This design was run with a modified .lib file in place of the original IHP SG13G2 PDK's. Gate delays, capacitances and power were changed (see the excerpt below), so these are not the results of the original IHP SG13G2. The PDK's .lef, .gds and wire RC files are unchanged.

File: config.mk
export PLATFORM = ihp-sg13g2
export DESIGN_NAME = ppu_vram_seq
export DESIGN_NICKNAME = d
export VERILOG_FILES = /design/src/rtl/ppu_vram_seq_pkg.sv /design/src/rtl/ppu_vram_addr_ctr.sv /design/src/rtl/ppu_vram_seq.sv
export SDC_FILE = /design/constraint.sdc
export NUM_CORES = 1
export LEC_CHECK = 0
export CAP_MARGIN = 20
export CELL_PAD_IN_SITES_DETAIL_PLACEMENT = 1
export CELL_PAD_IN_SITES_GLOBAL_PLACEMENT = 2
export CORE_ASPECT_RATIO = 1.75
export CORE_MARGIN = 24
export CORE_UTILIZATION = 30
export DETAILED_ROUTE_END_ITERATION = 6
export DONT_BUFFER_PORTS = 1
export LIB_FILES = /design/modified/sg13g2_stdcell_typ_1p20V_25C.lib
export PLACE_DENSITY_LB_ADDON = 0.1
export SLEW_MARGIN = 10
export SYNTH_ARGS = -nofsm -noshare
export SYNTH_HDL_FRONTEND = slang
export SYNTH_HIERARCHICAL = 1
export SYNTH_SLANG_ARGS = --single-unit
File: constraint.sdc
create_clock -name PCLK -period 1.5 [get_ports PCLK]
set_clock_uncertainty 0.15 [all_clocks]
set_input_delay 0.075 -clock PCLK [delete_from_list [all_inputs] [get_ports PCLK]]
set_output_delay 0.075 -clock PCLK [all_outputs]
set_load 0.005 [all_outputs]
File: src/rtl/ppu_vram_seq_pkg.sv
// Shared definitions for the PPU VRAM bus sequencer.
//   state_e : bus cycle phase encoding
//   ADDR_W  : VRAM address width
//   DATA_W  : VRAM data width
//   INC_1 / INC_32 : post-access increments of the CPU address counter
package ppu_vram_seq_pkg;

  localparam int ADDR_W = 14;
  localparam int DATA_W = 8;

  localparam logic [ADDR_W-1:0] INC_1  = 14'd1;
  localparam logic [ADDR_W-1:0] INC_32 = 14'd32;

  typedef enum logic [1:0] {
    ST_IDLE = 2'd0,
    ST_ALE  = 2'd1,
    ST_RD   = 2'd2,
    ST_WR   = 2'd3
  } state_e;

endpackage

File: src/rtl/ppu_vram_addr_ctr.sv
// CPU-visible VRAM address counter.
//   clk_i, rst_n_i : clock, async active-low reset
//   load_i, load_addr_i : load a new counter value (beats the increment)
//   inc_i, inc32_i : advance by 32 when inc32_i, otherwise by 1
//   vaddr_o : current counter value; wraps modulo 2^14
module ppu_vram_addr_ctr
  import ppu_vram_seq_pkg::*;
(
  input  logic              clk_i,
  input  logic              rst_n_i,
  input  logic              load_i,
  input  logic [ADDR_W-1:0] load_addr_i,
  input  logic              inc_i,
  input  logic              inc32_i,
  output logic [ADDR_W-1:0] vaddr_o
);

  logic [ADDR_W-1:0] vaddr_q;
  logic [ADDR_W-1:0] vaddr_d;

  always_comb begin
    vaddr_d = vaddr_q;
    if (load_i) begin
      vaddr_d = load_addr_i;
    end else if (inc_i) begin
      // 14-bit add wraps naturally at the top of VRAM space
      vaddr_d = vaddr_q + (inc32_i ? INC_32 : INC_1);
    end
  end

  always_ff @(posedge clk_i or negedge rst_n_i) begin
    if (!rst_n_i) begin
      vaddr_q <= '0;
    end else begin
      vaddr_q <= vaddr_d;
    end
  end

  assign vaddr_o = vaddr_q;

endmodule

File: src/rtl/ppu_vram_seq.sv
// PPU VRAM bus sequencer: arbitrates rendering fetches against CPU $2007
// accesses and runs the two-phase ALE / strobe bus cycle toward the pads.
//   PCLK, n_RES            : clock, async active-low reset
//   fetch_req/addr/done/data : rendering fetch port
//   cpu_rd_req/wr_req/wdata : $2007 access pulses
//   addr_load/addr_in/inc32/vaddr : CPU VRAM address counter
//   rd_buf, cpu_busy       : $2007 read buffer and access-in-progress flag
//   n_ALE_topad, n_PA, RD_topad, WR_topad, PD_out, pd_wdata, pd_drive : pad side
//
// state   | meaning
// --------+-------------------------------------------------
// IDLE    | no bus cycle in progress, bus outputs held
// ALE     | address phase, n_ALE_topad low, n_PA driven
// RD      | read strobe phase, PD_out captured at its end
// WR      | write strobe phase, write data driven onto AD
module ppu_vram_seq
  import ppu_vram_seq_pkg::*;
(
  input  logic              PCLK,
  input  logic              n_RES,
  input  logic              fetch_req,
  input  logic [ADDR_W-1:0] fetch_addr,
  output logic              fetch_done,
  output logic [DATA_W-1:0] fetch_data,
  input  logic              cpu_rd_req,
  input  logic              cpu_wr_req,
  input  logic [DATA_W-1:0] cpu_wdata,
  input  logic              addr_load,
  input  logic [ADDR_W-1:0] addr_in,
  input  logic              inc32,
  output logic [ADDR_W-1:0] vaddr,
  output logic [DATA_W-1:0] rd_buf,
  output logic              cpu_busy,
  output logic              n_ALE_topad,
  output logic [ADDR_W-1:0] n_PA,
  output logic              RD_topad,
  output logic              WR_topad,
  input  logic [DATA_W-1:0] PD_out,
  output logic [DATA_W-1:0] pd_wdata,
  output logic              pd_drive
);

  state_e            state_q;
  logic              fetch_req_q;
  logic [ADDR_W-1:0] fetch_addr_q;
  logic              cpu_pending_q;
  logic              cpu_wr_q;
  logic [DATA_W-1:0] cpu_wdata_q;
  logic              gnt_cpu_q;     // bus cycle in flight belongs to the CPU
  logic              n_ale_q;
  logic [ADDR_W-1:0] n_pa_q;
  logic              rd_q;
  logic              wr_q;
  logic              pd_drive_q;
  logic [DATA_W-1:0] pd_wdata_q;
  logic              fetch_done_q;
  logic [DATA_W-1:0] fetch_data_q;
  logic [DATA_W-1:0] rd_buf_q;

  logic strobe_end;
  logic cpu_done;
  logic grant_fetch;
  logic grant_cpu;
  logic grant_any;

  always_comb begin
    strobe_end  = (state_q == ST_RD) || (state_q == ST_WR);
    cpu_done    = strobe_end && gnt_cpu_q;
    grant_fetch = fetch_req_q;
    // the CPU access finishing this edge is still flagged pending; don't regrant it
    grant_cpu   = !fetch_req_q && cpu_pending_q && !cpu_done;
    grant_any   = ((state_q == ST_IDLE) || strobe_end) && (grant_fetch || grant_cpu);
  end

  // Request capture. cpu_busy mirrors cpu_pending_q, so anything arriving
  // while an access is pending or in flight is dropped here.
  always_ff @(posedge PCLK or negedge n_RES) begin
    if (!n_RES) begin
      fetch_req_q   <= 1'b0;
      fetch_addr_q  <= '0;
      cpu_pending_q <= 1'b0;
      cpu_wr_q      <= 1'b0;
      cpu_wdata_q   <= '0;
    end else begin
      fetch_req_q  <= fetch_req;
      fetch_addr_q <= fetch_addr;
      if (cpu_done) begin
        cpu_pending_q <= 1'b0;
      end else if (!cpu_pending_q && (cpu_rd_req || cpu_wr_req)) begin
        cpu_pending_q <= 1'b1;
        cpu_wr_q      <= cpu_wr_req;
        if (cpu_wr_req) begin
          cpu_wdata_q <= cpu_wdata;
        end
      end
    end
  end

  always_ff @(posedge PCLK or negedge n_RES) begin
    if (!n_RES) begin
      state_q      <= ST_IDLE;
      gnt_cpu_q    <= 1'b0;
      n_ale_q      <= 1'b1;
      n_pa_q       <= '1;
      rd_q         <= 1'b0;
      wr_q         <= 1'b0;
      pd_drive_q   <= 1'b0;
      pd_wdata_q   <= '0;
      fetch_done_q <= 1'b0;
      fetch_data_q <= '0;
      rd_buf_q     <= '0;
    end else begin
      fetch_done_q <= 1'b0;
      case (state_q)
        ST_IDLE, ST_RD, ST_WR: begin
          if (state_q == ST_RD) begin
            if (gnt_cpu_q) begin
              rd_buf_q <= PD_out;
            end else begin
              fetch_data_q <= PD_out;
              fetch_done_q <= 1'b1;
            end
          end
          rd_q       <= 1'b0;
          wr_q       <= 1'b0;
          pd_drive_q <= 1'b0;
          if (grant_any) begin
            state_q   <= ST_ALE;
            n_ale_q   <= 1'b0;
            gnt_cpu_q <= !grant_fetch;
            if (grant_fetch) begin
              n_pa_q <= ~fetch_addr_q;
            end else begin
              n_pa_q <= ~vaddr;
              if (cpu_wr_q) begin
                pd_wdata_q <= cpu_wdata_q;
              end
            end
          end else begin
            state_q <= ST_IDLE;
          end
        end
        ST_ALE: begin
          n_ale_q <= 1'b1;
          if (gnt_cpu_q && cpu_wr_q) begin
            state_q    <= ST_WR;
            wr_q       <= 1'b1;
            pd_drive_q <= 1'b1;
          end else begin
            state_q <= ST_RD;
            rd_q    <= 1'b1;
          end
        end
        default: state_q <= ST_IDLE;
      endcase
    end
  end

  ppu_vram_addr_ctr u_addr_ctr (
    .clk_i       (PCLK),
    .rst_n_i     (n_RES),
    .load_i      (addr_load),
    .load_addr_i (addr_in),
    .inc_i       (cpu_done),
    .inc32_i     (inc32),
    .vaddr_o     (vaddr)
  );

  assign fetch_done  = fetch_done_q;
  assign fetch_data  = fetch_data_q;
  assign rd_buf      = rd_buf_q;
  assign cpu_busy    = cpu_pending_q;
  assign n_ALE_topad = n_ale_q;
  assign n_PA        = n_pa_q;
  assign RD_topad    = rd_q;
  assign WR_topad    = wr_q;
  assign pd_wdata    = pd_wdata_q;
  assign pd_drive    = pd_drive_q;

endmodule
File: ihp-sg13g2_excerpts/config.mk
# Some lines of ihp-sg13g2/config.mk
# The design's config.mk overrides what is set with ?=.
export DONT_USE_CELLS += \
sg13g2_lgcp_1 \
sg13g2_sighold \
sg13g2_slgcp_1 \
sg13g2_dfrbp_2
export IO_PLACER_V ?= Metal2
export IO_PLACER_H ?= Metal3
export CORE_MARGIN ?= 17.5
export PLACE_DENSITY ?= 0.65
export MIN_ROUTING_LAYER    ?= Metal2
export MAX_ROUTING_LAYER    ?= Metal5
File: ihp-sg13g2_excerpts/tech.lef
# Some lines of ihp-sg13g2/lef/sg13g2_tech.lef
LAYER Metal2
  TYPE ROUTING ;
  DIRECTION VERTICAL ;
  PITCH 0.48 ;
  WIDTH 0.20 ;
END Metal2
LAYER Metal3
  TYPE ROUTING ;
  DIRECTION HORIZONTAL ;
  PITCH 0.42 ;
  WIDTH 0.20 ;
END Metal3
LAYER Metal4
  TYPE ROUTING ;
  DIRECTION VERTICAL ;
  PITCH 0.48 ;
  WIDTH 0.20 ;
END Metal4
LAYER Metal5
  TYPE ROUTING ;
  DIRECTION HORIZONTAL ;
  PITCH 0.42 ;
  WIDTH 0.20 ;
END Metal5
# Some lines of ihp-sg13g2/lef/sg13g2_stdcell.lef
SITE CoreSite
  CLASS CORE ;
  SIZE 0.48 BY 3.78 ;
END CoreSite
File: ihp-sg13g2_excerpts/setRC.tcl
# Some lines of ihp-sg13g2/setRC.tcl
# kohm/um and pF/um, for estimates until the routed wires are extracted.
set_layer_rc -layer Metal2 -resistance 2.53519E-03 -capacitance 1.69121E-04
set_layer_rc -layer Metal3 -resistance 1.54329E-03 -capacitance 1.82832E-04
set_layer_rc -layer Metal4 -resistance 6.31424E-04 -capacitance 1.66454E-04
set_layer_rc -layer Metal5 -resistance 6.84051E-04 -capacitance 8.57431E-05
set_wire_rc -signal -resistance 2.07259E-03 -capacitance 1.73072E-04
set_wire_rc -clock -resistance 2.48603E-03 -capacitance 1.44812E-04
File: ihp-sg13g2_excerpts/modified/cells.lib
/* modified .lib: these are not the original PDK's values */
/* An excerpt, not the whole library; the values are the modified ones that the flow read. It holds,
   for a selection of cell families, the type with the most total area after synthesis of the first
   run. It also covers part of the worst setup path after synthesis of the first run. Some of that
   path's arcs have their delay table, with only the index points near the path's slews and loads.
   The other tables are samples, cut to their first index points. Everything else is left out. */
/* /design/modified/sg13g2_stdcell_typ_1p20V_25C.lib (modified) */
library (sg13g2_stdcell_typ_1p20V_25C) {
  delay_model : table_lookup;
  capacitive_load_unit (1,pf);
  leakage_power_unit : "1pW";
  time_unit : "1ns";
  voltage_unit : "1V";
  nom_voltage : 1.2;
  power_lut_template (POWER_7x7ds1) {
    variable_1 : input_transition_time;
    variable_2 : total_output_net_capacitance;
  }
  lu_table_template (TIMING_DELAY_7x7ds1) {
    variable_1 : input_net_transition;
    variable_2 : total_output_net_capacitance;
  }
  power_lut_template (passive_POWER_7x1ds1) {
    variable_1 : input_transition_time;
  }
  cell (sg13g2_a21oi_1) {
    area : 9.072;
    cell_leakage_power : 75.5548;
    pin (Y) {
      direction : "output";
      function : "!((A1*A2)+B1)";
      max_capacitance : 0.3;
      timing () {
        related_pin : "A1";
        timing_sense : negative_unate;
        timing_type : combinational;
        cell_rise (TIMING_DELAY_7x7ds1) {
          index_1 ("0.0186, 0.0966");
          index_2 ("0.001, 0.0234");
          values ( \
            "0.0788091, 0.300221", \
            "0.122048, 0.354752" \
          );
        }
      }
    }
    pin (A1) {
      direction : "input";
      capacitance : 0.00256183;
    }
    pin (A2) {
      direction : "input";
      capacitance : 0.00259207;
    }
    pin (B1) {
      direction : "input";
      capacitance : 0.00244655;
    }
  }
  cell (sg13g2_and4_1) {
    area : 14.5152;
    cell_leakage_power : 174.695;
    pin (X) {
      direction : "output";
      function : "(A*B*C*D)";
      max_capacitance : 0.3;
      timing () {
        related_pin : "D";
        timing_sense : positive_unate;
        timing_type : combinational;
        cell_rise (TIMING_DELAY_7x7ds1) {
          index_1 ("0.0186, 0.0966");
          index_2 ("0.001, 0.0234");
          values ( \
            "0.21928, 0.349349", \
            "0.263162, 0.393831" \
          );
        }
      }
    }
    pin (A) {
      direction : "input";
      capacitance : 0.00213279;
    }
    pin (B) {
      direction : "input";
      capacitance : 0.00224621;
    }
    pin (C) {
      direction : "input";
      capacitance : 0.00224207;
    }
    pin (D) {
      direction : "input";
      capacitance : 0.00224924;
    }
  }
  cell (sg13g2_buf_16) {
    area : 45.36;
    cell_leakage_power : 817.38;
    pin (X) {
      direction : "output";
      function : "A";
      max_capacitance : 4.8;
      timing () {
        related_pin : "A";
        timing_sense : positive_unate;
        timing_type : combinational;
        cell_rise (TIMING_DELAY_7x7ds1) {
          index_1 ("0.0186, 0.0966, 0.174");
          index_2 ("0.001, 0.3744");
          values ( \
            "0.075559, 0.175422", \
            "0.126373, 0.227848", \
            "0.159335, 0.263531" \
          );
        }
      }
    }
    pin (A) {
      direction : "input";
      capacitance : 0.0138104;
    }
  }
  cell (sg13g2_dfrbpq_1) {
    area : 48.9888;
    cell_leakage_power : 454.359;
    pin (Q) {
      direction : "output";
      function : "IQ";
      max_capacitance : 0.3;
      timing () {
        related_pin : "CLK";
        timing_sense : non_unate;
        timing_type : rising_edge;
        cell_rise (TIMING_DELAY_7x7ds1) {
          index_1 ("0.0186, 0.0966");
          index_2 ("0.001, 0.0234");
          values ( \
            "0.164128, 0.232634", \
            "0.203577, 0.272687" \
          );
        }
      }
    }
    pin (CLK) {
      direction : "input";
      capacitance : 0.00238192;
      internal_power () {
        rise_power (passive_POWER_7x1ds1) {
          index_1 ("0.0186, 0.0966");
          values ( \
            "0.0190005, 0.0183361" \
          );
        }
      }
    }
    pin (D) {
      direction : "input";
      capacitance : 0.00122087;
    }
    pin (RESET_B) {
      direction : "input";
      capacitance : 0.00437453;
    }
    ff (IQ,IQN) {
      clear : "RESET_B'";
      clocked_on : "CLK";
      next_state : "D";
    }
  }
  cell (sg13g2_inv_1) {
    area : 5.4432;
    cell_leakage_power : 62.3732;
    pin (Y) {
      direction : "output";
      function : "!(A)";
      max_capacitance : 0.3;
      timing () {
        related_pin : "A";
        timing_sense : negative_unate;
        timing_type : combinational;
        cell_rise (TIMING_DELAY_7x7ds1) {
          index_1 ("0.0186, 0.0966");
          index_2 ("0.001, 0.0234");
          values ( \
            "0.0207703, 0.0857459", \
            "0.0402317, 0.128653" \
          );
        }
      }
    }
    pin (A) {
      direction : "input";
      capacitance : 0.00278143;
    }
  }
  cell (sg13g2_mux2_1) {
    area : 18.144;
    cell_leakage_power : 177.364;
    pin (X) {
      direction : "output";
      function : "(!S*A0)+(S*A1)";
      max_capacitance : 0.3;
      timing () {
        related_pin : "A0";
        timing_sense : positive_unate;
        timing_type : combinational;
        cell_rise (TIMING_DELAY_7x7ds1) {
          index_1 ("0.0186, 0.0966, 0.174");
          index_2 ("0.001, 0.0234");
          values ( \
            "0.128308, 0.243", \
            "0.185985, 0.301217", \
            "0.225233, 0.341916" \
          );
        }
      }
      internal_power () {
        related_pin : "S";
        rise_power (POWER_7x7ds1) {
          index_1 ("0.0186, 0.0966");
          index_2 ("0.001, 0.0234");
          values ( \
            "0.0175182, 0.0182527", \
            "0.0173419, 0.0180392" \
          );
        }
      }
    }
    pin (A0) {
      direction : "input";
      capacitance : 0.00291958;
    }
    pin (A1) {
      direction : "input";
      capacitance : 0.00302884;
    }
    pin (S) {
      direction : "input";
      capacitance : 0.00530283;
    }
  }
  cell (sg13g2_nand2_1) {
    area : 7.2576;
    cell_leakage_power : 66.6214;
    pin (Y) {
      direction : "output";
      function : "!(A*B)";
      max_capacitance : 0.3;
      timing () {
        related_pin : "B";
        timing_sense : negative_unate;
        timing_type : combinational;
        cell_fall (TIMING_DELAY_7x7ds1) {
          index_1 ("0.0186, 0.0966, 0.174");
          index_2 ("0.001, 0.0234");
          values ( \
            "0.0490853, 0.179445", \
            "0.0835722, 0.231084", \
            "0.10356, 0.274903" \
          );
        }
      }
      internal_power () {
        related_pin : "B";
        rise_power (POWER_7x7ds1) {
          index_1 ("0.0186, 0.0966");
          index_2 ("0.001, 0.0234");
          values ( \
            "0.00299231, 0.00321864", \
            "0.0027583, 0.00300982" \
          );
        }
      }
    }
    pin (A) {
      direction : "input";
      capacitance : 0.00242418;
    }
    pin (B) {
      direction : "input";
      capacitance : 0.00250162;
    }
  }
  cell (sg13g2_nand3_1) {
    area : 9.072;
    pin (Y) {
      direction : "output";
      function : "!(A*B*C)";
      max_capacitance : 0.3;
      timing () {
        related_pin : "B";
        timing_sense : negative_unate;
        timing_type : combinational;
        cell_rise (TIMING_DELAY_7x7ds1) {
          index_1 ("0.0186, 0.0966, 0.174");
          index_2 ("0.001, 0.0234, 0.039");
          values ( \
            "0.0413521, 0.130333, 0.190991", \
            "0.0798658, 0.190992, 0.253288", \
            "0.100982, 0.239967, 0.308791" \
          );
        }
      }
      timing () {
        related_pin : "C";
        timing_sense : negative_unate;
        timing_type : combinational;
        cell_fall (TIMING_DELAY_7x7ds1) {
          index_1 ("0.0186, 0.0966");
          index_2 ("0.001, 0.0234");
          values ( \
            "0.0800115, 0.269518", \
            "0.11605, 0.313268" \
          );
        }
      }
    }
    pin (A) {
      direction : "input";
      capacitance : 0.00241901;
    }
    pin (B) {
      direction : "input";
      capacitance : 0.00252797;
    }
    pin (C) {
      direction : "input";
      capacitance : 0.0025025;
    }
  }
  cell (sg13g2_nor2b_1) {
    area : 9.072;
    cell_leakage_power : 126.35;
    pin (Y) {
      direction : "output";
      function : "!(A+!B_N)";
      max_capacitance : 0.3;
      timing () {
        related_pin : "A";
        timing_sense : negative_unate;
        timing_type : combinational;
        cell_rise (TIMING_DELAY_7x7ds1) {
          index_1 ("0.0186, 0.0966, 0.174");
          index_2 ("0.001, 0.0234");
          values ( \
            "0.0392074, 0.186578", \
            "0.0646621, 0.22573", \
            "0.0783841, 0.26285" \
          );
        }
      }
    }
    pin (A) {
      direction : "input";
      capacitance : 0.0026896;
    }
    pin (B_N) {
      direction : "input";
      capacitance : 0.00208466;
    }
  }
  cell (sg13g2_o21ai_1) {
    area : 9.072;
    cell_leakage_power : 145.636;
    pin (Y) {
      direction : "output";
      function : "!((A1+A2)*B1)";
      max_capacitance : 0.3;
      timing () {
        related_pin : "A1";
        timing_sense : negative_unate;
        timing_type : combinational;
        cell_rise (TIMING_DELAY_7x7ds1) {
          index_1 ("0.0186, 0.0966, 0.174");
          index_2 ("0.001, 0.0234");
          values ( \
            "0.0668415, 0.223627", \
            "0.0953483, 0.256032", \
            "0.113884, 0.283765" \
          );
        }
      }
    }
    pin (A1) {
      direction : "input";
      capacitance : 0.00313554;
    }
    pin (A2) {
      direction : "input";
      capacitance : 0.00310676;
    }
    pin (B1) {
      direction : "input";
      capacitance : 0.00298496;
    }
  }
  cell (sg13g2_or4_1) {
    area : 14.5152;
    cell_leakage_power : 147.69;
    pin (X) {
      direction : "output";
      function : "(A+B+C+D)";
      max_capacitance : 0.3;
      timing () {
        related_pin : "C";
        timing_sense : positive_unate;
        timing_type : combinational;
        cell_fall (TIMING_DELAY_7x7ds1) {
          index_1 ("0.0966, 0.174, 0.3294");
          index_2 ("0.001, 0.0234, 0.039");
          values ( \
            "0.180353, 0.262394, 0.301522", \
            "0.200437, 0.283281, 0.322457", \
            "0.232394, 0.318041, 0.357842" \
          );
        }
      }
    }
    pin (A) {
      direction : "input";
      capacitance : 0.00219967;
    }
    pin (B) {
      direction : "input";
      capacitance : 0.00212258;
    }
    pin (C) {
      direction : "input";
      capacitance : 0.00209473;
    }
    pin (D) {
      direction : "input";
      capacitance : 0.00202495;
    }
  }
  cell (sg13g2_xor2_1) {
    area : 14.5152;
    cell_leakage_power : 240.262;
    pin (X) {
      direction : "output";
      function : "(A^B)";
      max_capacitance : 0.3;
      timing () {
        related_pin : "A";
        timing_sense : non_unate;
        timing_type : combinational;
        cell_rise (TIMING_DELAY_7x7ds1) {
          index_1 ("0.0186, 0.0966");
          index_2 ("0.001, 0.0234");
          values ( \
            "0.0968982, 0.314601", \
            "0.14411, 0.369216" \
          );
        }
      }
    }
    pin (A) {
      direction : "input";
      capacitance : 0.00407914;
    }
    pin (B) {
      direction : "input";
      capacitance : 0.00364628;
    }
  }
}
Results with the modified .lib:
# == After elaboration in Yosys (flattened, before gate mapping) ==
# Cells that the tools add are included.
# word_totals
reg_bits,84
word_cells,69
# op_classes
n_addsub,1
n_eq_ne,6
muxes,18
bitwise,5
n_reduce_logical,23
# op_table
cell,count
$mux 14,3
$not 14->14,2
$add 14x14->14,1
$mux 1,10
$reduce_and 3->1,3
$logic_and 1x1->1,6
$mux 6,1
$ne 2x2->1 const B,3
$pmux 1 s2,3
$eq 2x2->1 const B,2
$logic_or 1x1->1,4
$pmux 2 s2,1
$reduce_and 2->1,2
$reduce_and 4->1,1
$reduce_bool 2->1,2
$logic_not 1->1,3
$not 1->1,3
$reduce_or 3->1,1
$eq 2x1->1 const B,1
$logic_not 2->1,1

# == Logic depth before layout (Yosys ltp) ==
# Gate-level depths: netlist of the first run.
# logic_depth
word_depth,9
mapped_depth,6
ltp_nobuf,6

# == Modules after synthesis ==
# Netlist of the first run, hierarchy kept.
# modules_own_cells
mod,instances,cells_each,area_per_inst_um2
ppu_vram_seq,1,182,5009.6
ppu_vram_addr_ctr,1,102,1591.2

# == Worst setup path before layout of the first run ==
# No wires, ideal clock.
# synth_timing
path_type,flip-flop to flip-flop
start,register gnt_cpu_q
end,register u_addr_ctr.vaddr_q[12] (netlist: u_addr_ctr/vaddr_o[12])
t_arrival_ps,1129
slack_ps,88
stages_incl_launch_ff,7
n_path_buf,0
synth_period_minus_slack_ps,1412
cell_sequence,dfrbpq_1 nand2_1 inv_1 and4_1 nand3_1 or4_1 nand3_1
# synth_via
elab_chain_cells,2
# synth_lines
item,line,rtl
start: declaration,ppu_vram_seq.sv:49,logic gnt_cpu_q;
start signal: assignment,ppu_vram_seq.sv:130,gnt_cpu_q <= !grant_fetch;
$logic_and 1x1->1,ppu_vram_seq.sv:68,cpu_done = strobe_end && gnt_cpu_q;
named net cpu_done,ppu_vram_seq.sv:61,logic cpu_done;
$reduce_bool 2->1 (no source line),--,
end signal: assignment,ppu_vram_addr_ctr.sv:35,vaddr_q <= vaddr_d;
end: declaration,ppu_vram_addr_ctr.sv:18,logic [ADDR_W-1:0] vaddr_q;
# The timed path passes the listed nets, and every way through them passes these cells.
# A chain may end at the register's enable or synchronous reset.

# == Final worst setup path of the first run ==
# layout_timing
start,register u_addr_ctr.vaddr_q[4] (netlist: u_addr_ctr/vaddr_o[4])
end,register u_addr_ctr.vaddr_q[6] (netlist: u_addr_ctr/vaddr_o[6])
# layout_via
elab_chain_cells,3
# layout_lines
item,line,rtl
$add 14x14->14,ppu_vram_addr_ctr.sv:27,vaddr_d = vaddr_q + (inc32_i ? INC_32 : INC_1);
$mux 14,ppu_vram_addr_ctr.sv:25,end else if (inc_i) begin
$mux 14,ppu_vram_addr_ctr.sv:23,if (load_i) begin
# Every way passes these cells. The select of a mux whose other input is x is not followed.

# == Cells and area after synthesis of the first run, for the excerpt's cell types ==
# synth_cells_by_type
cell,count,area_um2
dfrbpq_1,84,4115.1
mux2_1,60,1088.6
nand2_1,22,159.7
o21ai_1,17,154.2
buf_16,3,136.1
inv_1,22,119.8
nand3_1,13,117.9
or4_1,7,101.6
nor2b_1,10,90.7
xor2_1,4,58.1
a21oi_1,6,54.4
and4_1,3,43.5
types not in the excerpt (15),33,361.0
total,284,6600.7

# == Worst setup path after synthesis of the first run, arc by arc ==
# No wires, ideal clock.
# synth_launch
path_type,flip-flop to flip-flop
launch_clock_arrival_ns,0.0000
# synth_arcs
cell,arc,edges,input_slew_ns,fanout,load_cap_pF,cell_delay_ns,t_out_ns
dfrbpq_1,CLK -> Q,rise -> rise,0.0000,7,0.0182,0.2071,0.2071
nand2_1,B -> Y,rise -> fall,0.0872,2,0.0052,0.1066,0.3137
inv_1,A -> Y,fall -> rise,0.0718,7,0.0178,0.0949,0.4086
and4_1,D -> X,rise -> rise,0.0874,2,0.0052,0.2825,0.6911
nand3_1,C -> Y,rise -> fall,0.0755,4,0.0098,0.1834,0.8745
or4_1,C -> X,fall -> fall,0.1585,1,0.0024,0.2017,1.0763
nand3_1,B -> Y,fall -> rise,0.0391,1,0.0012,0.0524,1.1286
# synth_path_end
t_arrival_ns,1.1286
t_required_ns,1.2169
slack_ns,0.0882

Results with the modified .lib:
==> results of run 1 <==
## registers in the layout, indices dropped and copies added, names as in the netlist
name / flops
RD_topad: 1
cpu_wdata_q: 8
n_PA: 14
u_addr_ctr/vaddr_o: 14
pd_drive: 1
pd_wdata: 8
cpu_busy: 1
fetch_data: 8
fetch_addr_q: 14
n_ALE_topad: 1
fetch_done: 1
state_q: 2
rd_buf: 8
cpu_wr_q: 1
fetch_req_q: 1
gnt_cpu_q: 1
## stage by stage
stage / setup WS (ns) / setup TNS (ns) / power (mW) / instance area, um^2 / hold slack, ns
after global routing: -0.03239 / -0.06585 / 13.08 / 8557 / -0.3617
after floorplan: 0.08824 / 0 / 9.027 / 6601 / -0.04116
after detailed placement: -0.05520 / -0.4484 / 9.329 / 6592 / -0.04094
after global placement: -0.05521 / -0.1784 / 9.303 / 6592 / -0.04093
after CTS: -0.01333 / -0.03201 / 12.60 / 8359 / -0.3415
final: 0.05842 / 0 / 12.66 / 8557 / -0.3464
## kinds of logic after synthesis
logic type             count (synthesis)
AO/OA/AOI/OAI                         24
XOR/XNOR                               5
buffers and inverters                 37
flip-flops                            84
multiplexers                          60
AND/OR/NAND/NOR                       74
## final cells by class
type | count | area, um^2
clock buffer | 17 | 749.3
clock inverter | 12 | 65.32
fill | 1368 | 13000
inverter | 22 | 125.2
multi-input combinational | 163 | 2101
sequential | 84 | 4122
timing repair buffer | 103 | 1393
## what timing repair did
action / in CTS / in global routing
setup endpoints to repair: 13 / 38
endpoints found under the hold margin: 139 / 84
gates resized for setup: 3 / 23
pin swaps: 1 / 7
setup buffers: 1 / 6
## power by group
part	internal (mW)	switching, mW
clock network	2.45	0.662
logic	1.60	0.531
registers	7.05	0.360
## placed cells by master, fill, tap and decap left out
cell and instances:
a22oi_1 1, or4_2 2, nand2b_2 1, dfrbpq_2 4, nor2b_1 10, or4_1 7
mux2_1 60, nand2_2 1, and4_1 3, or2_1 2, xor2_1 4, buf_16 16
nand3b_1 2, dfrbpq_1 80, xnor2_1 1, buf_2 9, o21ai_1 17, nand4_1 3
nor2_1 4, buf_4 2, inv_4 1, dlygate4sd3_1 57, buf_1 29, nor3_1 3
and2_1 2, a21oi_2 1, nand2_1 21, inv_1 33, buf_8 7, a21oi_1 5
nand3_1 13
## metal layers
metal,GRT usage,wire [um],vias up
Metal1,-,-,1270
Metal2,0.1176,7006,1092
Metal3,0.08751,7003,4
Metal4,0,7,0
Metal5,0,0,-
## final timing paths
check                                       from  slack, ns               endpoint  cells past startpoint
setup / recovery           u_addr_ctr/vaddr_o[4]       0.06  u_addr_ctr/vaddr_o[6]                      6
min in group PCLK                  fetch_addr[5]       0.06        fetch_addr_q[5]                      1
setup reg to reg           u_addr_ctr/vaddr_o[4]       0.06  u_addr_ctr/vaddr_o[6]                      6
max in group asynchronous                  n_RES       1.47  u_addr_ctr/vaddr_o[2]                      0
hold / removal                             n_RES      -0.35          fetch_data[7]                      0
hold reg to reg                         cpu_wr_q       0.19               cpu_wr_q                      2
==> qor.csv, run 1 <==
stage;metric;value;unit
status;status;complete, but fails checks;
drt;1st-iter DRT viols;96;
clocking;H-tree depth;4;
yosys;post-synthesis compound-gate area fraction;0.03325;
sta;Pins Over Slew Limit;0;
sta;final hold slack;-0.3464;ns
power;leak pwr;904.7;nW
critical_path;Crit path max-delay family;simple AND/OR/NAND/NOR gates;
yosys;Top FF cell, synth;dfrbpq_1;
sta;final setup vio count;0;
power;VDD IR max;10730;uV
clocking;Clock Sinks;84;
sta;Worst-Margin Slew;0.2190;ns
sta;max-fanout violation count;1;
die;Die H;244.2;um
grt;vias in the first global route;2707;
status;failing checks;hold timing, fanout limit;
drt;DRC Markers;0;
critical_path;kind of end point of the critical path;register;
critical_path;Req. time, crit path;1.60;ns
critical_path;crit path max-delay cell type;and4_1;
drt;ANT nets after route;0;
clocking;Num CTS Buffers;17;
grt;global-route wire length before repair;20820;um
die;die area;39110;um^2
grt;largest net degree at the start of global routing;85;
drt;final WL;14020;um
critical_path;crit path DAT;1.55;ns
critical_path;crit path kind;reg2reg;
cells_and_area;Core Util, Final;0.3969;
die;IO Count;109;
yosys;syn_nets;335;
critical_path;CP max FO;7;
sta;endpoints failing hold;84;
yosys;Post-Syn Area;6601;um^2
drt;Pre-Repair DR Iteration Count;4;
yosys;Syn Area/Cell;23.24;um^2
placement;# port buffers;0;
placement;Final Wtd Congestion;0.5468;
yosys;top cell type's share of synthesized area;0.6234;
yosys;Syn. warnings;4;
yosys;Seq/Total Area, Yosys;0.6234;
clocking;Post-CTS Hold Buffers;57;
yosys;top cells by area, synth;dfrbpq_1 62%, mux2_1 16%, nand2_1 2.4%;
placement;Inst Count DP;303;
placement;Detailed Place HPWL;10130;um
clocking;clk slew on worst S/H paths;0.04;ns
grt;GRT Util Overall;0.05046;
grt;initial antenna violation count;0;
drt;via count;2366;
yosys;top cells by count, synth;84 x dfrbpq_1, 60 x mux2_1, 22 x inv_1, 22 x nand2_1, 17 x o21ai_1;
sta;Rel. slew slack;0.9127;
clocking;Clk Latency, worst-skew pair;0.38;ns
yosys;xor/xnor share of the synthesized area;0.01100;
power;PD cells;1479;nW/um^2
drt;routed len/inst;34.96;um
die;Initial Utilization;0.3062;
clocking;Clk Tree Root Cell;buf_8;
yosys;Netlist cell types;27;
cells_and_area;final std cells w/o fill;401;
clocking;CTS tree;built;
cells_and_area;layout cell share with drive strength beyond 1;0.1097;
die;n_taps;0;
sta;Tmin final;1.442;ns
die;Core Area;21560;um^2
cells_and_area;Final #Nets;442;
yosys;most frequent cell after synthesis;dfrbpq_1;
sta;Tcrit/Tclk final;0.9611;
critical_path;Crit path buffers/inverters;2;
yosys;area share of and/or/nand/nor cells after synthesis;0.1078;
yosys;largest family of logic cells by synthesized area;multiplexers;
grt;remaining global-route overflow;0;
yosys;Synth area leader;dfrbpq_1;
flow_run;max_cap viols;0;
drt;vias per cell;5.900;
sta;Peak Freq;0.6937;GHz
critical_path;critical path's largest stage delay;0.25;ns
die;row cnt;51;
clocking;Clock Tree Buf Depth;2;
die;die extent in x;160.1;um
yosys;mux contribution to synthesized area;0.1649;
critical_path;Cell Chain, Critical Path;and4_1 > a22oi_1 > buf_2 > buf_1 > or4_2 > nand3_1;
min_path;HP Class;in2async;
cells_and_area;Area Growth Syn to Fin;29.63;%
yosys;Synth Register Bits;84;
critical_path;Critical Path Start Type;register;
cells_and_area;# diodes;0;
sta;RSZ-0062 raised after global routing;yes;
yosys;post-synthesis cell count;284;
Power figures use the tool's default switching activity.
==> run 2: changes to the inputs <==
--- a/config.mk
+++ b/config.mk
@@ -5,6 +5,7 @@
 export SDC_FILE = /design/constraint.sdc
 export NUM_CORES = 1
 export LEC_CHECK = 0
+export ABC_AREA = 1
 export CAP_MARGIN = 20
 export CELL_PAD_IN_SITES_DETAIL_PLACEMENT = 1
 export CELL_PAD_IN_SITES_GLOBAL_PLACEMENT = 2
@@ -13,6 +14,7 @@
 export CORE_UTILIZATION = 30
 export DETAILED_ROUTE_END_ITERATION = 6
 export DONT_BUFFER_PORTS = 1
+export HOLD_SLACK_MARGIN = 0.15
 export LIB_FILES = /design/modified/sg13g2_stdcell_typ_1p20V_25C.lib
 export PLACE_DENSITY_LB_ADDON = 0.1
 export SLEW_MARGIN = 10
Results with the modified .lib:
==> run 2 against run 1 <==
  * Sequential power fell by 2%
  * Critical path depth grew 5
  * The run ends with hold timing, fanout limit, setup timing unresolved
  * Total power down 3.0%
  * Via count is 23% higher
  * Register-to-register slack lost 0.30 ns
  * Largest cell class unchanged
  * First-iteration DRC count is 6.3% higher
  * Combinational power down 14%
  * Hold slack is essentially flat
  * Flip-flop and latch count unchanged
  * Design area up 5.4%
  * Clock power increased by 2%
  * Setup slack got worse by 0.30 ns
==> qor.csv, run 2 <==
stage;metric;value;unit;change
die;row cnt;51;;unchanged
power;Total Power;12.28;mW;-3.0%
clocking;Clk Tree Root Cell;buf_8;;
critical_path;Worst R2R Start;u_addr_ctr/vaddr_o[0];;
grt;largest net degree at the start of global routing;85;;unchanged
cells_and_area;most frequent cells in the layout;84 x inv_1, 81 x dfrbpq_1, 66 x dlygate4sd3_1;;
critical_path;CP max FO;4;;-3
critical_path;Crit path max-delay family;simple AND/OR/NAND/NOR gates;;
sta;Tcrit/Tclk final;1.158;;+0.1972
critical_path;crit path max-delay cell type;nand3_1;;
sta;max-fanout violation count;1;;unchanged
yosys;post-synthesis compound-gate area fraction;0.1246;;+0.09137
sta;Worst-Margin Slew;0.3232;ns;+0.1042 ns
yosys;Synth Register Bits;84;;unchanged
clocking;Clk Latency, worst-skew pair;0.38;ns;about the same
grt;GRT Util Overall;0.05433;;+0.003874
critical_path;crit path kind;reg2reg;;
yosys;Synth area leader;dfrbpq_1;;
placement;Inst Count DP;424;;+40%
grt;global-route wire length before repair;23630;um;+14%
critical_path;Req. time, crit path;1.60;ns;about the same
yosys;Netlist cell types;24;;-11%
critical_path;Cell Chain, Critical Path;nand2_2 > nor2_2 > nand2_2 > nor3_2 > nor2b_2 > nor4_2 > nand3_1 > buf_2 > nand2_2 > nand2_2 > o21ai_1;;
placement;# port buffers;0;;unchanged
cells_and_area;cell area after layout;9021;um^2;+5.4%
yosys;top cells by count, synth;84 x dfrbpq_1, 73 x inv_1, 58 x o21ai_1;;
yosys;Seq/Total Area, Yosys;0.6096;;-0.01386
clocking;Clock Tree Buf Depth;2;;unchanged
sta;TNS Setup;-1.132;ns;-1.132 ns
die;Core Area;21840;um^2;+1.3%
sta;endpoints failing hold;84;;unchanged
critical_path;Critical Path Start Type;register;;
clocking;H-tree depth;4;;unchanged
sta;Tmin final;1.737;ns;+0.2958 ns
clocking;clk slew on worst S/H paths;0.04;ns;about the same
yosys;top cells by area, synth;dfrbpq_1 61%, o21ai_1 7.8%, inv_1 5.9%;;
critical_path;FF-to-FF path depth;11;;+5
drt;via count;2915;;+23%
grt;vias in the first global route;3220;;+19%
die;Die H;246.5;um;+0.91%
sta;Peak Freq;0.5756;GHz;-17%
drt;routed len/inst;28.61;um;-18%
yosys;top cell type's share of synthesized area;0.6096;;-0.01386
sta;RSZ-0062 raised after global routing;yes;;
power;VDD IR max;12500;uV;+17%
critical_path;kind of end point of the critical path;register;;
critical_path;crit path DAT;1.83;ns;+0.28 ns
status;failing checks;hold timing, fanout limit, setup timing;;
yosys;Top FF cell, synth;dfrbpq_1;;
sta;final hold slack;-0.3463;ns;+0.0001310 ns
yosys;post-synthesis cell count;393;;+38%
placement;Detailed Place HPWL;11110;um;+9.7%
cells_and_area;Final #Nets;575;;+30%
status;status;complete, but fails checks;;
yosys;mux contribution to synthesized area;0;;-0.1649
yosys;Syn Area/Cell;17.18;um^2;-26%
drt;Pre-Repair DR Iteration Count;4;;unchanged
drt;vias per cell;5.428;;-8.0%
yosys;largest family of logic cells by synthesized area;simple AND/OR/NAND/NOR gates;;
cells_and_area;FILL cells;1469;;+7.4%
critical_path;critical path's largest stage delay;0.22;ns;-0.03 ns
die;n_taps;0;;unchanged
cells_and_area;Area Growth Syn to Fin;33.62;%;
drt;1st-iter DRT viols;102;;+6.3%
cells_and_area;commonest non-fill, non-tap cell in the layout;inv_1;;
die;IO Count;109;;unchanged
flow_run;max_cap viols;0;;unchanged
power;PD cells;1361;nW/um^2;-8.0%
drt;DRC Markers;0;;unchanged
cells_and_area;final std cells w/o fill;537;;+34%
yosys;most frequent cell after synthesis;dfrbpq_1;;
drt;ANT nets after route;0;;unchanged
sta;Rel. slew slack;0.8711;;-0.04155
sta;Pins Over Slew Limit;0;;unchanged
critical_path;Crit path buffers/inverters;1;;-1
clocking;Num CTS Buffers;17;;unchanged
grt;remaining global-route overflow;0;;unchanged
yosys;Syn. warnings;4;;unchanged
critical_path;Reg2Reg Setup Slack;-0.24;ns;-0.30 ns
critical_path;Worst path most repeated cell;nand2_2;;
yosys;area share of and/or/nand/nor cells after synthesis;0.1599;;+0.05216
drt;final WL;15370;um;+9.6%
yosys;Post-Syn Area;6751;um^2;+2.3%
die;die area;39780;um^2;+1.7%
yosys;syn_nets;444;;+33%
critical_path;Worst R2R End;u_addr_ctr/vaddr_o[11];;
clocking;Clock Sinks;84;;unchanged
placement;Final Wtd Congestion;0.5261;;-3.8%
grt;initial antenna violation count;0;;unchanged
yosys;xor/xnor share of the synthesized area;0.01720;;+0.006206
sta;Final Worst Setup Slack;-0.2374;ns;-0.2958 ns
clocking;CTS tree;built;;
placement;dpl cell area;6938;um^2;+5.3%
power;leak pwr;868.1;nW;-4.0%
cells_and_area;# diodes;0;;unchanged
die;Initial Utilization;0.3092;;+0.003004
min_path;HP Class;in2async;;
sta;final setup vio count;6;;+6
cells_and_area;layout cell share with drive strength beyond 1;0.1378;;+0.02808
die;die extent in x;161.4;um;+0.79%
==> run 2: stage by stage <==
stage | utilization | setup slack [ns]
global route | 0.4131 | -0.4106
detailed placement | 0.3177 | -0.2132
global placement | 0.3177 | -0.1397
CTS | 0.4099 | -0.2076
floorplan | - | -0.03408
finish | 0.4131 | -0.2374
==> run 2: cells by family after synthesis <==
family / count (synthesis)
compound gates: 90
simple gates: 119
flops: 84
buf+inv: 92
xor+xnor: 8
==> run 2: power breakdown <==
group	switching (mW)	internal, mW
clock network	0.673	2.48
logic	0.840	1.00
registers	0.293	6.99
total	1.81	10.5
==> run 2: worst register-to-register path: stages, from the launching register on <==
cell and delay (ns):
dfrbpq_2 0.20, nand2_2 0.07, nor2_2 0.08, nand2_2 0.11, nor3_2 0.14, nor2b_2 0.07, nor4_2 0.19, nand3_1 0.22
buf_2 0.18, nand2_2 0.05, nand2_2 0.06, o21ai_1 0.08
==> run 2: repair_timing <==
item | 4_1_cts | 5_1_grt
setup endpoints to repair | 5 | 30
setup buffers | 11 | 3
endpoints found under the hold margin | 139 | 102
hold buffers | 67 | 1
pin swaps | 6 | 11
resized for setup | 1 | 16
==> run 2: worst max path at each step <==
stage,from,endpoint,slack [ns],cells past startpoint
after floorplan,u_addr_ctr/vaddr_o[0],u_addr_ctr/vaddr_o[13],-0.03,11
after global placement,u_addr_ctr/vaddr_o[2],u_addr_ctr/vaddr_o[13],-0.14,11
after detailed placement,u_addr_ctr/vaddr_o[2],u_addr_ctr/vaddr_o[13],-0.21,11
after CTS,u_addr_ctr/vaddr_o[1],u_addr_ctr/vaddr_o[11],-0.21,11
after global routing,u_addr_ctr/vaddr_o[0],u_addr_ctr/vaddr_o[11],-0.41,11
final,u_addr_ctr/vaddr_o[0],u_addr_ctr/vaddr_o[11],-0.24,11
==> run 2: final cells by class <==
type                    count  area [um^2]  area share
clock buffers              20        771.1     0.08548
clock inverters            12        65.32    0.007241
inverters                  77        435.5     0.04827
multi-input cells         217         2056      0.2279
flip-flops and latches     84         4121      0.4568
repair buffers            127         1573      0.1744
==> run 2: layer usage <==
layer | global-route usage | vias to the layer above | routed length (um)
Metal2 | 0.1321 | 1313 | 8277
Metal1 | - | 1594 | -
Metal3 | 0.08941 | 8 | 7069
Metal4 | 0 | 0 | 18
Metal5 | 0 | - | 0
==> run 3: changes to the inputs <==
--- a/config.mk
+++ b/config.mk
@@ -11,7 +11,7 @@
 export CELL_PAD_IN_SITES_GLOBAL_PLACEMENT = 2
 export CORE_ASPECT_RATIO = 1.75
 export CORE_MARGIN = 24
-export CORE_UTILIZATION = 30
+export CORE_UTILIZATION = 40
 export DETAILED_ROUTE_END_ITERATION = 6
 export DONT_BUFFER_PORTS = 1
 export HOLD_SLACK_MARGIN = 0.15
==> constraint.sdc (replaced) <==
create_clock -name PCLK -period 1.8 [get_ports PCLK]
set_clock_uncertainty 0.15 [all_clocks]
set_input_delay 0.09 -clock PCLK [delete_from_list [all_inputs] [get_ports PCLK]]
set_output_delay 0.09 -clock PCLK [all_outputs]
set_load 0.005 [all_outputs]
Results with the modified .lib:
==> run 3 against run 2 <==
  * The run still ends with hold timing, fanout limit, setup timing unresolved
  * Count of clock-buffer cells in the layout decreased by 3
  * Core utilization increased by 13 points
  * Sequential share of layout area increased by 0.63 points
  * Via count increased by 1.8%
  * Wire length increased by 2.7%
  * Largest power group unchanged
  * Highest routed layer unchanged
==> qor.csv, run 3 (same netlist as run 2, synthesis figures left out) <==
stage;metric;value;unit;change
status;status;complete, but fails checks;;
status;failing checks;hold timing, fanout limit, setup timing;;
critical_path;kind of end point of the critical path;register;;
clocking;H-tree depth;4;;unchanged
cells_and_area;FILL cells;1025;;-30%
critical_path;crit path DAT;2.02;ns;+0.19 ns
clocking;clk slew on worst S/H paths;0.04;ns;about the same
critical_path;CP max FO;5;;+1
critical_path;Crit path max-delay family;simple AND/OR/NAND/NOR gates;;
die;Initial Utilization;0.4145;;+0.1054
die;die area;32150;um^2;-19%
grt;global-route wire length before repair;23750;um;+0.52%
cells_and_area;layout cell share with drive strength beyond 1;0.1216;;-0.01618
min_path;HP Class;in2async;;
sta;Worst-Margin Slew;0.4162;ns;+0.09300 ns
clocking;Clk Latency, worst-skew pair;0.38;ns;about the same
grt;remaining global-route overflow;0;;unchanged
power;leak pwr;497.4;nW;-43%
grt;largest net degree at the start of global routing;85;;unchanged
clocking;Post-CTS Hold Buffers;74;;+10%
critical_path;Worst R2R End;u_addr_ctr/vaddr_o[12];;
cells_and_area;commonest non-fill, non-tap cell in the layout;inv_1;;
cells_and_area;most frequent cells in the layout;84 x inv_1, 81 x dfrbpq_1, 73 x dlygate4sd3_1;;
drt;routed len/inst;30.47;um;+6.5%
cells_and_area;Area Growth Syn to Fin;31.79;%;
clocking;CTS tree;built;;
drt;ANT nets after route;0;;unchanged
cells_and_area;final std cells w/o fill;518;;-3.5%
drt;vias per cell;5.728;;+5.5%
clocking;Clock Sinks;84;;unchanged
drt;DRC Markers;0;;unchanged
grt;GRT Util Overall;0.06883;;+0.01450
drt;via count;2967;;+1.8%
die;n_taps;0;;unchanged
clocking;Clock Tree Buf Depth;2;;unchanged
power;VDD IR max;6629;uV;-47%
critical_path;Crit path buffers/inverters;2;;+1
critical_path;FF-to-FF path depth;10;;-1
drt;1st-iter DRT viols;101;;-0.98%
drt;final WL;15780;um;+2.7%
critical_path;Worst path most repeated cell;nand2_2;;
sta;endpoints failing hold;93;;+11%
die;Die H;219.9;um;-11%
power;PD cells;1141;nW/um^2;-16%
critical_path;Reg2Reg Setup Slack;-0.09;ns;+0.15 ns
critical_path;critical path's largest stage delay;0.49;ns;+0.27 ns
cells_and_area;Final #Nets;559;;-2.8%
sta;final setup vio count;4;;-2
critical_path;Cell Chain, Critical Path;inv_2 > dlygate4sd3_1 > nand2_2 > nor2_2 > nand2_2 > nor3_2 > nor2b_2 > nor4_2 > nand4_1 > nand2_1 > nand2_2 > o21ai_1;;
die;row cnt;44;;-14%
sta;Tcrit/Tclk final;1.075;;
sta;max-fanout violation count;1;;unchanged
critical_path;Req. time, crit path;1.89;ns;+0.29 ns
sta;Rel. slew slack;0.8340;;-0.03709
critical_path;Critical Path Start Type;input port;;
critical_path;Worst R2R Start;u_addr_ctr/vaddr_o[0];;
critical_path;crit path kind;in2reg;;
clocking;Num CTS Buffers;17;;unchanged
placement;Detailed Place HPWL;10480;um;-5.7%
sta;Tmin final;1.934;ns;
sta;final hold slack;-0.3344;ns;+0.01196 ns
sta;Final Worst Setup Slack;-0.1344;ns;+0.1030 ns
placement;# port buffers;0;;unchanged
drt;Pre-Repair DR Iteration Count;4;;unchanged
placement;Inst Count DP;402;;-5.2%
sta;Pins Over Slew Limit;0;;unchanged
cells_and_area;# diodes;0;;unchanged
die;die extent in x;146.2;um;-9.4%
die;IO Count;109;;unchanged
grt;initial antenna violation count;0;;unchanged
grt;vias in the first global route;3156;;-2.0%
die;Core Area;16290;um^2;-25%
flow_run;max_cap viols;0;;unchanged
placement;Final Wtd Congestion;0.5492;;+4.4%
placement;dpl cell area;6764;um^2;-2.5%
clocking;Clk Tree Root Cell;buf_8;;
cells_and_area;Multi-input gate area;2056;um^2;unchanged
cells_and_area;storage element area;4121;um^2;unchanged
sta;RSZ-0062 raised after global routing;yes;;
critical_path;crit path max-delay cell type;dlygate4sd3_1;;
power;Total Power;10.15;mW;-17%
sta;Peak Freq;0.5169;GHz;
cells_and_area;cell area after layout;8898;um^2;-1.4%
## run 3: report_power, final
| part | internal (mW) | switching, mW | total, mW |
|---|---|---|---|
| sequential | 5.83 | 0.276 | 6.10 |
| clock | 2.04 | 0.535 | 2.58 |
| combinational | 0.787 | 0.690 | 1.48 |
| total | 8.65 | 1.50 | 10.2 |
## run 3: worst max path at each step
stage | startpoint | end | slack (ns) | cells past startpoint
global route | u_addr_ctr/vaddr_o[0] | u_addr_ctr/vaddr_o[13] | -0.19 | 11
global placement | u_addr_ctr/vaddr_o[2] | u_addr_ctr/vaddr_o[13] | 0.14 | 11
finish | inc32 | u_addr_ctr/vaddr_o[12] | -0.13 | 12
CTS | u_addr_ctr/vaddr_o[2] | u_addr_ctr/vaddr_o[12] | 0.007 | 11
floorplan | u_addr_ctr/vaddr_o[0] | u_addr_ctr/vaddr_o[13] | 0.23 | 11
detailed placement | u_addr_ctr/vaddr_o[2] | u_addr_ctr/vaddr_o[12] | 0.03 | 11
## run 3: area by class of cell
type | count | area share
flip-flops and latches | 84 | 0.4631
multi-input cells | 217 | 0.2310
repair buffers | 111 | 0.1654
clock buffers | 17 | 0.08422
inverters | 77 | 0.04894
clock inverters | 12 | 0.007341
## run 3: per-layer routing
metal   up-vias  routed length, um  GRT usage
Metal3       28               6361    0.09688
Metal2     1375               9187     0.1872
Metal4        0                235   0.002280
Metal1     1564                  -          -
Metal5        -                  0          0
## run 3: repair_timing
action / CTS / global route
setup endpoints to repair: 0 / 14
gates resized for setup: 0 / 9
endpoints found under the hold margin: 139 / 98
setup buffers: 0 / 14
## run 3: through the flow
step	setup TNS [ns]	setup WS (ns)	utilization
after floorplan	0	0.2324	-
after global placement	0	0.1398	0.4153
after detailed placement	0	0.02504	0.4153
after CTS	0	0.007296	0.5396
after global routing	-0.6912	-0.1945	0.5463
final	-0.3617	-0.1344	0.5463
